## config.mk

```make
export PLATFORM = asap7
export DESIGN_NAME = result_collector
export DESIGN_NICKNAME = d
export VERILOG_FILES = /design/src/rtl/result_collector.sv
export SDC_FILE = /design/constraint.sdc
export NUM_CORES = 1
export LEC_CHECK = 0
export ABC_AREA = 0
export BUFFER_PORTS_ARGS = -buffer_cell BUFx2_ASAP7_75t_R
export CORE_UTILIZATION = 49
export CORNER = BC
export DETAILED_ROUTE_END_ITERATION = 8
export HOLD_SLACK_MARGIN = 12.0
export PLACE_DENSITY_LB_ADDON = 0.2
export SLEW_MARGIN = 30
export SYNTH_ARGS = -nofsm -noshare
export SYNTH_HDL_FRONTEND = slang
export SYNTH_SLANG_ARGS = --single-unit
```

## constraint.sdc

```tcl
# times in ps, capacitances in fF
create_clock -name clk -period 180 [get_ports clk]
set_input_delay 36 -clock clk [delete_from_list [all_inputs] [get_ports clk]]
set_output_delay 36 -clock clk [all_outputs]
set_load 1 [all_outputs]
```

## src/rtl/result_collector.sv

```systemverilog
// result_collector: reads OUTPUT_NODE score words from the result BRAM,
// starting at BASE_ADDR, and packs them into one flat vector with node 0
// in the MSB slice. Optional signed argmax over the scores is built when
// RESULT_ARGMAX_EN is defined; otherwise class_idx/class_val are tied to 0.
//
// Handshake: start is sampled only while idle. busy is high from the edge
// that accepts start up to the edge that raises done. done is a one-cycle
// pulse that also marks result/class_idx/class_val as final.
//
// Per node the BRAM enable is high for READ_LATENCY cycles. The capture edge
// (leaving WAIT) samples bram_douta and drops the enable. The following
// CAPTURE cycle either re-issues the next node or finishes. This gives a
// spacing of READ_LATENCY+1 edges per node.
`timescale 1ns/1ps
module result_collector #(
  parameter int DATA_SIZE    = 8,
  parameter int OUTPUT_NODE  = 10,
  parameter int ADDR_WIDTH   = 15,
  parameter int BASE_ADDR    = 18900,
  parameter int READ_LATENCY = 3,
  parameter int IDX_WIDTH    = 4
) (
  input  logic                             clk,
  input  logic                             rst,
  input  logic                             start,
  input  logic [DATA_SIZE-1:0]             bram_douta,
  output logic                             bram_ena,
  output logic [ADDR_WIDTH-1:0]            bram_addra,
  output logic [DATA_SIZE*OUTPUT_NODE-1:0] result,
  output logic [IDX_WIDTH-1:0]             class_idx,
  output logic [DATA_SIZE-1:0]             class_val,
  output logic                             busy,
  output logic                             done
);

  localparam int K_W   = $clog2(OUTPUT_NODE + 1);
  localparam int CNT_W = (READ_LATENCY > 1) ? $clog2(READ_LATENCY) : 1;

  typedef enum logic [1:0] {IDLE, ISSUE, WAIT, CAPTURE} state_t;

  state_t           state, state_nxt;
  logic [K_W-1:0]   k;
  logic [CNT_W-1:0] wait_cnt;
  logic             issue_now, capture_now, finish_now;

  // State register.
  always_ff @(posedge clk) begin
    if (rst) state <= IDLE;
    else     state <= state_nxt;
  end

  // Next-state decode and the per-cycle action strobes.
  always_comb begin
    state_nxt   = state;
    issue_now   = 1'b0;
    capture_now = 1'b0;
    finish_now  = 1'b0;
    case (state)
      IDLE: begin
        if (start) state_nxt = ISSUE;
      end
      ISSUE: begin
        issue_now = 1'b1;
        state_nxt = WAIT;
      end
      WAIT: begin
        if (wait_cnt == CNT_W'(READ_LATENCY - 1)) begin
          capture_now = 1'b1;
          state_nxt   = CAPTURE;
        end
      end
      CAPTURE: begin
        // k already counts the captured nodes here.
        if (k == K_W'(OUTPUT_NODE)) begin
          finish_now = 1'b1;
          state_nxt  = IDLE;
        end else begin
          issue_now = 1'b1;
          state_nxt = WAIT;
        end
      end
      default: state_nxt = IDLE;
    endcase
  end

  assign busy = (state != IDLE);

  // BRAM request, wait counter, node counter, packed result and done pulse.
  always_ff @(posedge clk) begin
    if (rst) begin
      bram_ena   <= 1'b0;
      bram_addra <= '0;
      result     <= '0;
      k          <= '0;
      wait_cnt   <= '0;
      done       <= 1'b0;
    end else begin
      done <= finish_now;
      if (state == IDLE && start) k <= '0;
      if (issue_now) begin
        bram_ena   <= 1'b1;
        bram_addra <= ADDR_WIDTH'(BASE_ADDR) + ADDR_WIDTH'(k);
        wait_cnt   <= '0;
      end else if (state == WAIT) begin
        wait_cnt <= wait_cnt + 1'b1;
      end
      if (capture_now) begin
        bram_ena <= 1'b0;
        k        <= k + 1'b1;
        for (int i = 0; i < OUTPUT_NODE; i++) begin
          if (k == K_W'(i))
            result[DATA_SIZE*(OUTPUT_NODE-i)-1 -: DATA_SIZE] <= bram_douta;
        end
      end
    end
  end

`ifdef RESULT_ARGMAX_EN
  // Running signed maximum; node 0 seeds it, later nodes replace it only
  // when strictly greater so the lowest index wins a tie.
  always_ff @(posedge clk) begin
    if (rst) begin
      class_idx <= '0;
      class_val <= '0;
    end else if (capture_now &&
                 (k == '0 || $signed(bram_douta) > $signed(class_val))) begin
      class_idx <= IDX_WIDTH'(k);
      class_val <= bram_douta;
    end
  end
`else
  assign class_idx = '0;
  assign class_val = '0;
`endif

endmodule

```

## asap7_excerpts/config.mk

```make
# Excerpt of asap7/config.mk
# A value set with ?= is a default, which the design's own settings replace.
export DONT_USE_CELLS          = *x1p*_ASAP7* *xp*_ASAP7*
export DONT_USE_CELLS          += SDF* ICG*
export MIN_ROUTING_LAYER       ?= M2
export MIN_CLK_ROUTING_LAYER   ?= M4
export MAX_ROUTING_LAYER       ?= M7
```

## asap7_excerpts/tech.lef

```lef
# Excerpt of asap7/lef/asap7_tech_1x_201209.lef
LAYER M2
  TYPE ROUTING ;
  DIRECTION HORIZONTAL ;
  WIDTH 0.018 ;
  PITCH 0.045 0.036 ;
END M2
LAYER M3
  TYPE ROUTING ;
  DIRECTION VERTICAL ;
  PITCH 0.036 ;
  WIDTH 0.018 ;
END M3
LAYER M4
  TYPE ROUTING ;
  DIRECTION HORIZONTAL ;
  PITCH 0.048 ;
  WIDTH 0.024 ;
END M4
LAYER M5
  TYPE ROUTING ;
  DIRECTION VERTICAL ;
  PITCH 0.048 ;
  WIDTH 0.024 ;
END M5
LAYER M6
  TYPE ROUTING ;
  DIRECTION HORIZONTAL ;
  PITCH 0.064 ;
  WIDTH 0.032 ;
END M6
LAYER M7
  TYPE ROUTING ;
  DIRECTION VERTICAL ;
  PITCH 0.064 ;
  WIDTH 0.032 ;
  TYPE ROUTING ;
  DIRECTION VERTICAL ;
END M7
# Excerpt of asap7/lef/asap7sc7p5t_28_R_1x_220121a.lef
SITE asap7sc7p5t
  CLASS CORE ;
  SIZE 0.054 BY 0.270 ;
END asap7sc7p5t
```

## asap7_excerpts/setRC.tcl

```tcl
# Excerpt of asap7/setRC.tcl
# kohm/um and fF/um, for estimates until the routed wires are extracted.
set_layer_rc -layer M2 -resistance 4.62311E-02 -capacitance 1.84542E-01
set_layer_rc -layer M3 -resistance 3.63251E-02 -capacitance 1.53955E-01
set_layer_rc -layer M4 -resistance 2.03083E-02 -capacitance 1.89434E-01
set_layer_rc -layer M5 -resistance 1.93005E-02 -capacitance 1.71593E-01
set_layer_rc -layer M6 -resistance 1.18619E-02 -capacitance 1.76146E-01
set_layer_rc -layer M7 -resistance 1.25311E-02 -capacitance 1.47030E-01
set_wire_rc -signal -resistance 3.23151E-02 -capacitance 1.73323E-01
set_wire_rc -clock -resistance 5.13971E-02 -capacitance 1.44549E-01
```

## asap7_excerpts/cells.lib

```liberty
/* Parts of the Liberty data used for synthesis and timing (excerpt, values as in the source). It
   holds, for a selection of cell families, the type with the most instances after synthesis. Some
   cells of the worst setup path after synthesis are included. Delay tables are given for some arcs
   of that path. Where several tables fit an arc's edges, the slowest sets its delay; tables that
   set no delay on this path are left out. Further tables are examples, with their first few index
   points only. Units and nominal conditions, the same in each file, are given once. Other cells,
   attributes and tables are omitted. */
/* asap7/lib/NLDM/asap7sc7p5t_INVBUF_RVT_FF_nldm_220122.lib.gz */
library (asap7sc7p5t_INVBUF_RVT_FF_nldm_211120) {
  delay_model : table_lookup;
  capacitive_load_unit (1,ff);
  leakage_power_unit : "1pW";
  time_unit : "1ps";
  voltage_unit : "1V";
  nom_temperature : 0;
  nom_voltage : 0.77;
  operating_conditions (PVT_0P77V_0C) {
    process : 1;
    temperature : 0;
    voltage : 0.77;
  }
  cell (INVx1_ASAP7_75t_R) {
    area : 0.04374;
    leakage_power () {
      value : 32.6162;
    }
    pin (Y) {
      direction : output;
      function : "!A";
    }
    pin (A) {
      direction : input;
      capacitance : 0.683716;
      rise_capacitance : 0.683678;
      fall_capacitance : 0.683716;
    }
  }
}
/* asap7/lib/NLDM/asap7sc7p5t_OA_RVT_FF_nldm_211120.lib.gz */
library (asap7sc7p5t_OA_RVT_FF_nldm_211120) {
  lu_table_template (delay_template_7x7_x1) {
    variable_1 : input_net_transition;
    variable_2 : total_output_net_capacitance;
  }
  power_lut_template (power_template_7x7_x1) {
    variable_1 : input_transition_time;
    variable_2 : total_output_net_capacitance;
  }
  cell (OA211x2_ASAP7_75t_R) {
    area : 0.11664;
    leakage_power () {
      value : 109.87;
    }
    pin (Y) {
      direction : output;
      function : "(A1 * B * C) + (A2 * B * C)";
      timing () {
        related_pin : "B";
        timing_sense : positive_unate;
        timing_type : combinational;
        when : "(A1 * !A2 * C)";
        cell_rise (delay_template_7x7_x1) {
          index_1 ("5, 10, 20, 40, 80, 160, 320");
          index_2 ("1.44, 2.88, 5.76, 11.52, 23.04, 46.08, 92.16");
          values ( \
            "19.9853, 22.859, 27.6357, 35.9594, 51.4934, 81.8854, 142.439", \
            "21.0047, 23.8775, 28.6563, 36.9866, 52.5196, 82.9174, 143.468", \
            "23.1398, 26.0131, 30.7879, 39.1017, 54.6335, 85.0333, 145.587", \
            "26.4805, 29.3783, 34.2161, 42.6223, 58.17, 88.5883, 149.136", \
            "31.1731, 34.1676, 39.0616, 47.5133, 63.1819, 93.7542, 154.264", \
            "36.3598, 39.571, 44.6272, 53.0895, 68.7343, 99.3143, 159.993", \
            "40.5788, 44.1709, 49.7275, 58.5501, 74.2858, 104.497, 165.414" \
          );
        }
      }
      internal_power () {
        related_pin : "C";
        when : "(!A1 * A2 * B)";
        rise_power (power_template_7x7_x1) {
          index_1 ("5, 10");
          index_2 ("1.44, 2.88");
          values ( \
            "0.241871, 0.248194", \
            "0.239628, 0.245737" \
          );
        }
      }
    }
    pin (A1) {
      direction : input;
      capacitance : 0.541166;
      rise_capacitance : 0.536639;
      fall_capacitance : 0.541166;
    }
    pin (A2) {
      direction : input;
      capacitance : 0.570419;
      rise_capacitance : 0.570067;
      fall_capacitance : 0.570419;
    }
    pin (B) {
      direction : input;
      capacitance : 0.437017;
      rise_capacitance : 0.437017;
      fall_capacitance : 0.430291;
    }
    pin (C) {
      direction : input;
      capacitance : 0.447261;
      rise_capacitance : 0.447261;
      fall_capacitance : 0.439142;
    }
  }
}
/* asap7/lib/NLDM/asap7sc7p5t_SIMPLE_RVT_FF_nldm_211120.lib.gz */
library (asap7sc7p5t_SIMPLE_RVT_FF_nldm_250407) {
  lu_table_template (delay_template_7x7) {
    variable_1 : input_net_transition;
    variable_2 : total_output_net_capacitance;
  }
  cell (AND2x4_ASAP7_75t_R) {
    area : 0.1458;
    pin (Y) {
      direction : output;
      function : "(A * B)";
      timing () {
        related_pin : "B";
        timing_sense : positive_unate;
        timing_type : combinational;
        cell_rise (delay_template_7x7) {
          index_1 ("5, 10, 20, 40, 80, 160, 320");
          index_2 ("2.88, 5.76, 11.52, 23.04, 46.08, 92.16, 184.32");
          values ( \
            "14.0492, 16.5452, 20.8609, 28.7808, 44.1583, 74.7182, 135.736", \
            "15.5063, 17.9984, 22.314, 30.2444, 45.6274, 76.1916, 137.231", \
            "18.0845, 20.5913, 24.9055, 32.8447, 48.2361, 78.8027, 139.829", \
            "21.4356, 23.9774, 28.3677, 36.4382, 51.8432, 82.4045, 143.436", \
            "25.8018, 28.368, 32.7724, 40.7737, 56.2754, 86.9663, 148", \
            "31.0228, 33.8, 38.2879, 46.2863, 61.7711, 92.3017, 153.415", \
            "36.722, 39.8837, 44.7788, 52.8986, 68.2832, 98.8478, 159.849" \
          );
        }
      }
    }
    pin (A) {
      direction : input;
      capacitance : 1.12829;
      rise_capacitance : 1.12829;
      fall_capacitance : 1.10568;
    }
    pin (B) {
      direction : input;
      capacitance : 1.0873;
      rise_capacitance : 1.08537;
      fall_capacitance : 1.0873;
    }
  }
}
/* asap7/lib/NLDM/asap7sc7p5t_SEQ_RVT_FF_nldm_220123.lib */
library (asap7sc7p5t_SEQ_RVT_FF_nldm_220123) {
  power_lut_template (passive_power_template_7x1) {
    variable_1 : input_transition_time;
  }
  cell (DFFHQNx1_ASAP7_75t_R) {
    area : 0.2916;
    leakage_power () {
      value : 150.698;
    }
    pin (QN) {
      direction : output;
      function : "IQN";
    }
    pin (CLK) {
      direction : input;
      capacitance : 0.52201;
      rise_capacitance : 0.517449;
      fall_capacitance : 0.52201;
      internal_power () {
        when : "(!D * !QN)";
        fall_power (passive_power_template_7x1) {
          index_1 ("5, 10, 20");
          values ( \
            "0.729938, 0.724046, 0.718802" \
          );
        }
      }
    }
    pin (D) {
      direction : input;
      capacitance : 0.62135;
      rise_capacitance : 0.62135;
      fall_capacitance : 0.619256;
    }
    ff (IQN,IQNN) {
      clocked_on : "CLK";
      next_state : "!D";
    }
  }
}
```

## Word level (Yosys, flattened, before mapping)

Cells that the tools add are included.

| operators by class | value |
|---|---|
| $add $sub $neg | 3 |
| equal/unequal tests | 16 |
| mux-type cells | 11 |
| bitwise gates (word level) | 1 |
| reduce and logical (&&, ||, !) cells | 19 |

Operators with widths:

| cell | number |
|---|---|
| $reduce_and 2->1 | 11 |
| $eq 4x3->1 const B | 4 |
| $add 15x4->15 const A | 1 |
| $eq 4x4->1 const B | 3 |
| $eq 4x2->1 const B | 2 |
| $mux 4 | 2 |
| $pmux 2 s4 | 1 |
| $eq 2x2->1 const B | 3 |
| $mux 2 | 3 |
| $reduce_or 2->1 | 3 |
| $add 4x1->4 const B | 1 |
| $eq 4x1->1 const B | 1 |
| $logic_not 4->1 | 1 |
| $mux 1 | 4 |
| $ne 2x2->1 const B | 2 |
| $reduce_bool 2->1 | 2 |
| $add 2x1->2 const B | 1 |
| $eq 2x1->1 const B | 1 |
| $logic_not 2->1 | 1 |
| $pmux 1 s2 | 1 |
| $logic_and 1x1->1 | 1 |
| $not 1->1 | 1 |

| word-level totals | value |
|---|---|
| bits in registers | 105 |
| output and inout bits | 110 |
| word-level logic and storage cells | 66 |

## Depth between registers and ports, before layout

| depth | value |
|---|---|
| depth after elaboration | 4 |
| depth in mapped cells | 7 |
| depth with buffers taken out | 4 |

## Worst setup path after synthesis

Ideal clock, no wire load.

| path | value |
|---|---|
| kind | flip-flop to flip-flop |
| start | reg wait_cnt[0] |
| end | reg result[32] |
| setup time | 15.2 ps |
| arrival | 165.6 ps |
| required time | 164.8 ps |
| path slack | -0.8 ps |
| stages on the path, launching flop included | 6 |
| cells stage by stage | DFFHQNx1 > AND2x4 > AND5x2 > BUFx6f > AO21x1 > OA211x2 |

| on the way | value |
|---|---|
| longest elaborated chain between the ends | 4 |

RTL lines:

| element | line | text |
|---|---|---|
| from (decl) | 43 | `logic [CNT_W-1:0] wait_cnt;` |
| from (signal assigned) | 105 | `wait_cnt <= wait_cnt + 1'b1;` |
| $eq 2x2->1 | 67 | `if (wait_cnt == CNT_W'(READ_LATENCY - 1)) begin` |
| $mux 1 | 67 |  |
| $mux 1 | 58 | `case (state)` |
| $reduce_and 2->1 (no source line) | n/a |  |
| to (signal, indexed assignment) | 112 | `result[DATA_SIZE*(OUTPUT_NODE-i)-1 -: DATA_SIZE] <= bram_douta;` |
| to (decl) | 29 | `output logic [DATA_SIZE*OUTPUT_NODE-1:0] result,` |

No other way between the ends.
A chain may end at the register's enable or synchronous reset.

## Final worst setup path

| path | value |
|---|---|
| start | reg state[1] |
| end | reg result[68] |

| on the way | value |
|---|---|
| longest elaborated chain between the ends | 3 |

RTL lines:

| element | line | text |
|---|---|---|
| from (decl) | 41 | `state_t state, state_nxt;` |
| from (signal assigned) | 49 | `else state <= state_nxt;` |
| $eq 2x2->1 | 58 |  |
| $mux 1 | 58 |  |
| $reduce_and 2->1 (no source line) | n/a |  |

No other way between the ends.

## Use of the excerpt's cells after synthesis

Instances and area:

| cell type | number | total area (um^2) |
|---|---|---|
| DFFHQNx1 | 97 | 28.285 |
| INVx1 | 96 | 4.199 |
| OA211x2 | 83 | 9.681 |
| AND2x4 | 1 | 0.146 |
| types not in the excerpt (28) | 204 | 18.998 |
| all cells | 481 | 61.309 |

## Cell delays on the worst setup path before layout

Ideal clock, no wire load.

| launch | value |
|---|---|
| kind | flip-flop to flip-flop |
| clock arrival at the launching flip-flop | 0.0 ps |

Arc by arc:

| cell type | arc | edges | slew at the input (ps) | load capacitance (fF) | cell delay (ps) |
|---|---|---|---|---|---|
| DFFHQNx1 | CLK to QN | rise to rise | 0.0 | 4.18 | 45.1 |
| AND2x4 | B to Y | rise to rise | 33.1 | 6.16 | 23.1 |
| AND5x2 | E to Y | rise to rise | 13.7 | 10.72 | 45.0 |
| BUFx6f | A to Y | rise to rise | 39.3 | 6.34 | 20.7 |
| AO21x1 | A2 to Y | rise to rise | 10.7 | 0.44 | 13.0 |
| OA211x2 | B to Y | rise to rise | 6.6 | 0.62 | 18.7 |

| at the end point | value |
|---|---|
| arrival | 165.6 ps |
| required time | 164.8 ps |
| path slack | -0.8 ps |

==> results.json <==
{
  "die_h_um": 13.2,
  "final_common_cell": "BUFx2",
  "worstMarginPinSlew_ps": 67.7,
  "syn_area_per_cell_um2": 0.127,
  "cp.arrival_ps": 217,
  "final_cells": 676,
  "yosysSeqAreaShare_pct": 46.1,
  "top_level_ports": 121,
  "avgViaCountPerCell": 6.78,
  "post_dp_cell_area_um2": 69.7,
  "crit_chain": "BUFx3 > INVx3 > AND5x2 > BUFx4f > AO21x1 > OA211x2",
  "ys_top_cells_by_area": "DFFHQNx1 46%, OA211x2 16%, AO21x1 11%, INVx1 6.8%, BUFx2 5.5%",
  "ir_drop_v": 0.0124,
  "drive_gt1_share_pct": 44.9,
  "yosys_warnings": 1,
  "finalCritPeriodShare_pct": 97.8,
  "routed_wirelength_um": 1320,
  "critical_path_class": "flop to flop",
  "grt_pass1_wl_um": 2070,
  "clkTransAtPathRegs_ps": 23,
  "grt_start_max_net_pins": 51,
  "routedWlPerCell_um": 1.95,
  "detail_route.iter0.violations": 118,
  "most-common-layout-cells": "107 x BUFx2, 97 x DFFHQNx1, 96 x INVx1, 83 x OA211x2, 74 x AO21x1",
  "drv_slew": 0,
  "area_delta_synth_final_pct": 18.3,
  "setup_tns_ps": 0,
  "cts_made_buffers": 9,
  "fin_area_um2": 72.6,
  "cts.sink_count": 97,
  "end_kind": "flop",
  "place_inst": 653,
  "period_needed_ps": 176,
  "layout.nets": 600,
  "grtUsageTotal_pct": 9.18,
  "status": "finished, final reports clean",
  "portBuffers": 104,
  "setup_viol": 0,
  "n_antenna_cell": 0,
  "grtUsagem2_pct": 21.2,
  "grt_pass1_vias": 4139,
  "drc_errors": 0,
  "synth_top_cell_by_area": "DFFHQNx1",
  "ant_nets": 0,
  "cp_slowest_stage_delay_ps": 41,
  "tritoncts": "built",
  "crit_fanout": 11,
  "drv_cap": 0,
  "hp-class": "input pin to flop",
  "fmax_ghz": 5.68,
  "grtUsagem3_pct": 17.7,
  "synth_area_um2": 61.3,
  "p_total_w": 0.00146,
  "core_region_area_um2": 123,
  "grt_most_used_layer": "M2",
  "hold_ws_ps": 16.6,
  "routed-via-count": 4580,
  "firstDrtPassIters": 4,
  "dieWidth_um": 13.2,
  "crit_required_ps": 221,
  "insertion_delay_ps": 50,
  "synth_top_area_share_pct": 46.1,
  "synth_cell_type_count": 32,
  "start_util_pct": 49.8,
  "htree_levels": 3,
  "crit_slowest_cell": "AND5x2",
  "slew-limit-headroom_pct": 78.8,
  "p_leak_nw": 51.9,
  "hold_violations": 0,
  "grt_use_m4_pct": 2.69,
  "place_hpwl_um": 932,
  "die_area_um2": 174,
  "clk_path_buf_depth": 2,
  "gp_congestion": 0.527,
  "netlist_instances": 481,
  "finClkSkew_ps": 3.84,
  "worst_setup_path_start_kind": "flop",
  "cellPowerDensity_mw_per_mm2": 20100,
  "row_count": 41,
  "ys_ff_latch": 97,
  "root_buffer": "BUFx4",
  "grt_overflow_total": 0
}
[worst paths after layout]
check	start	end	slack, ps	cells after the start
max	state[1]	result[68]	4	6
min reg2reg	bram_ena	bram_ena	41	1
min	rst	bram_addra[0]	17	4
max reg2reg	state[1]	result[68]	4	6
[state kept, by name (all words and copies together) (netlist names)]
signal      count
wait_cnt        2
state           2
k               4
bram_ena        1
result         80
done            1
bram_addra      7
[synthesized netlist by cell type (all sizes together)]
master	instances
AND2	6
AND3	4
AND4	1
AND5	4
AO21	74
AO32	2
AOI21	1
AOI211	1
BUF	59
DFFHQN	97
INV	98
NAND2	22
NAND3	1
NOR2	6
OA21	10
OA211	83
OAI21	1
OR2	2
OR3	4
OR4	1
OR5	1
TIELO	1
XNOR2	1
XOR2	1
[cell type report]
cell class | instances | area, um2
well taps | 82 | 2.39
clock buffers | 14 | 1.92
inverters | 98 | 4.33
flip-flops and latches | 97 | 28.3
tie cells | 16 | 0.700
fillers | 650 | 50.6
multi-input cells | 226 | 23.6
clock inverters | 2 | 0.175
repair buffers | 141 | 11.1
[critical path: cells and delay by family, from the launching register on]
kind,cells,cell delay [ps]
AOI/OAI and AO/OA,2,35
DFF,1,41
and+or+nand+nor,1,41
buffers and inverters,3,48
[layer usage]
layer / wire length (um) / vias to the layer above / part of all wire (%)
M5: 58 / 0 / 4.4
M7: 0 / - / 0
M3: 627 / 291 / 48
M1: - / 1776 / -
M2: 518 / 2427 / 39
M6: 0 / 0 / 0
M4: 111 / 86 / 8.4
[what timing repair did]
| item | 4_1_cts | 5_1_grt |
|---|---|---|
| pin swaps | 0 | 1 |
| resized for setup | 1 | 2 |
| endpoints found under the setup margin | 1 | 21 |
| cloned | 0 | 0 |
| hold buffers | 2 | 0 |
| endpoints found under the hold margin | 3 | 0 |
| setup buffers | 1 | 4 |
[kinds of logic after synthesis]
logic type      after synthesis  share of synthesized area, %
compound gates              172                          29.1
buf+inv                     157                          15.3
flops                        97                          46.1
simple gates                 52                          8.87
xor+xnor                      2                         0.523
other cells                   1                        0.0713
[power by group]
group          total (W)  leakage, nW  internal (W)  switching (W)
clock network   0.000560         1.77      0.000284       0.000277
registers       0.000816         16.0      0.000814     0.00000260
logic          0.0000842         34.2     0.0000330      0.0000512
[per-stage QoR]
stage,setup WS [ps],util [%]
after CTS,1.81,58.6
after global routing,-0.0997,58.9
after detailed placement,1.35,56.6
after global placement,5.20,56.6
after floorplan,1.58,-
final,3.90,58.9
Note: power is estimated with default switching activity, not from simulation.
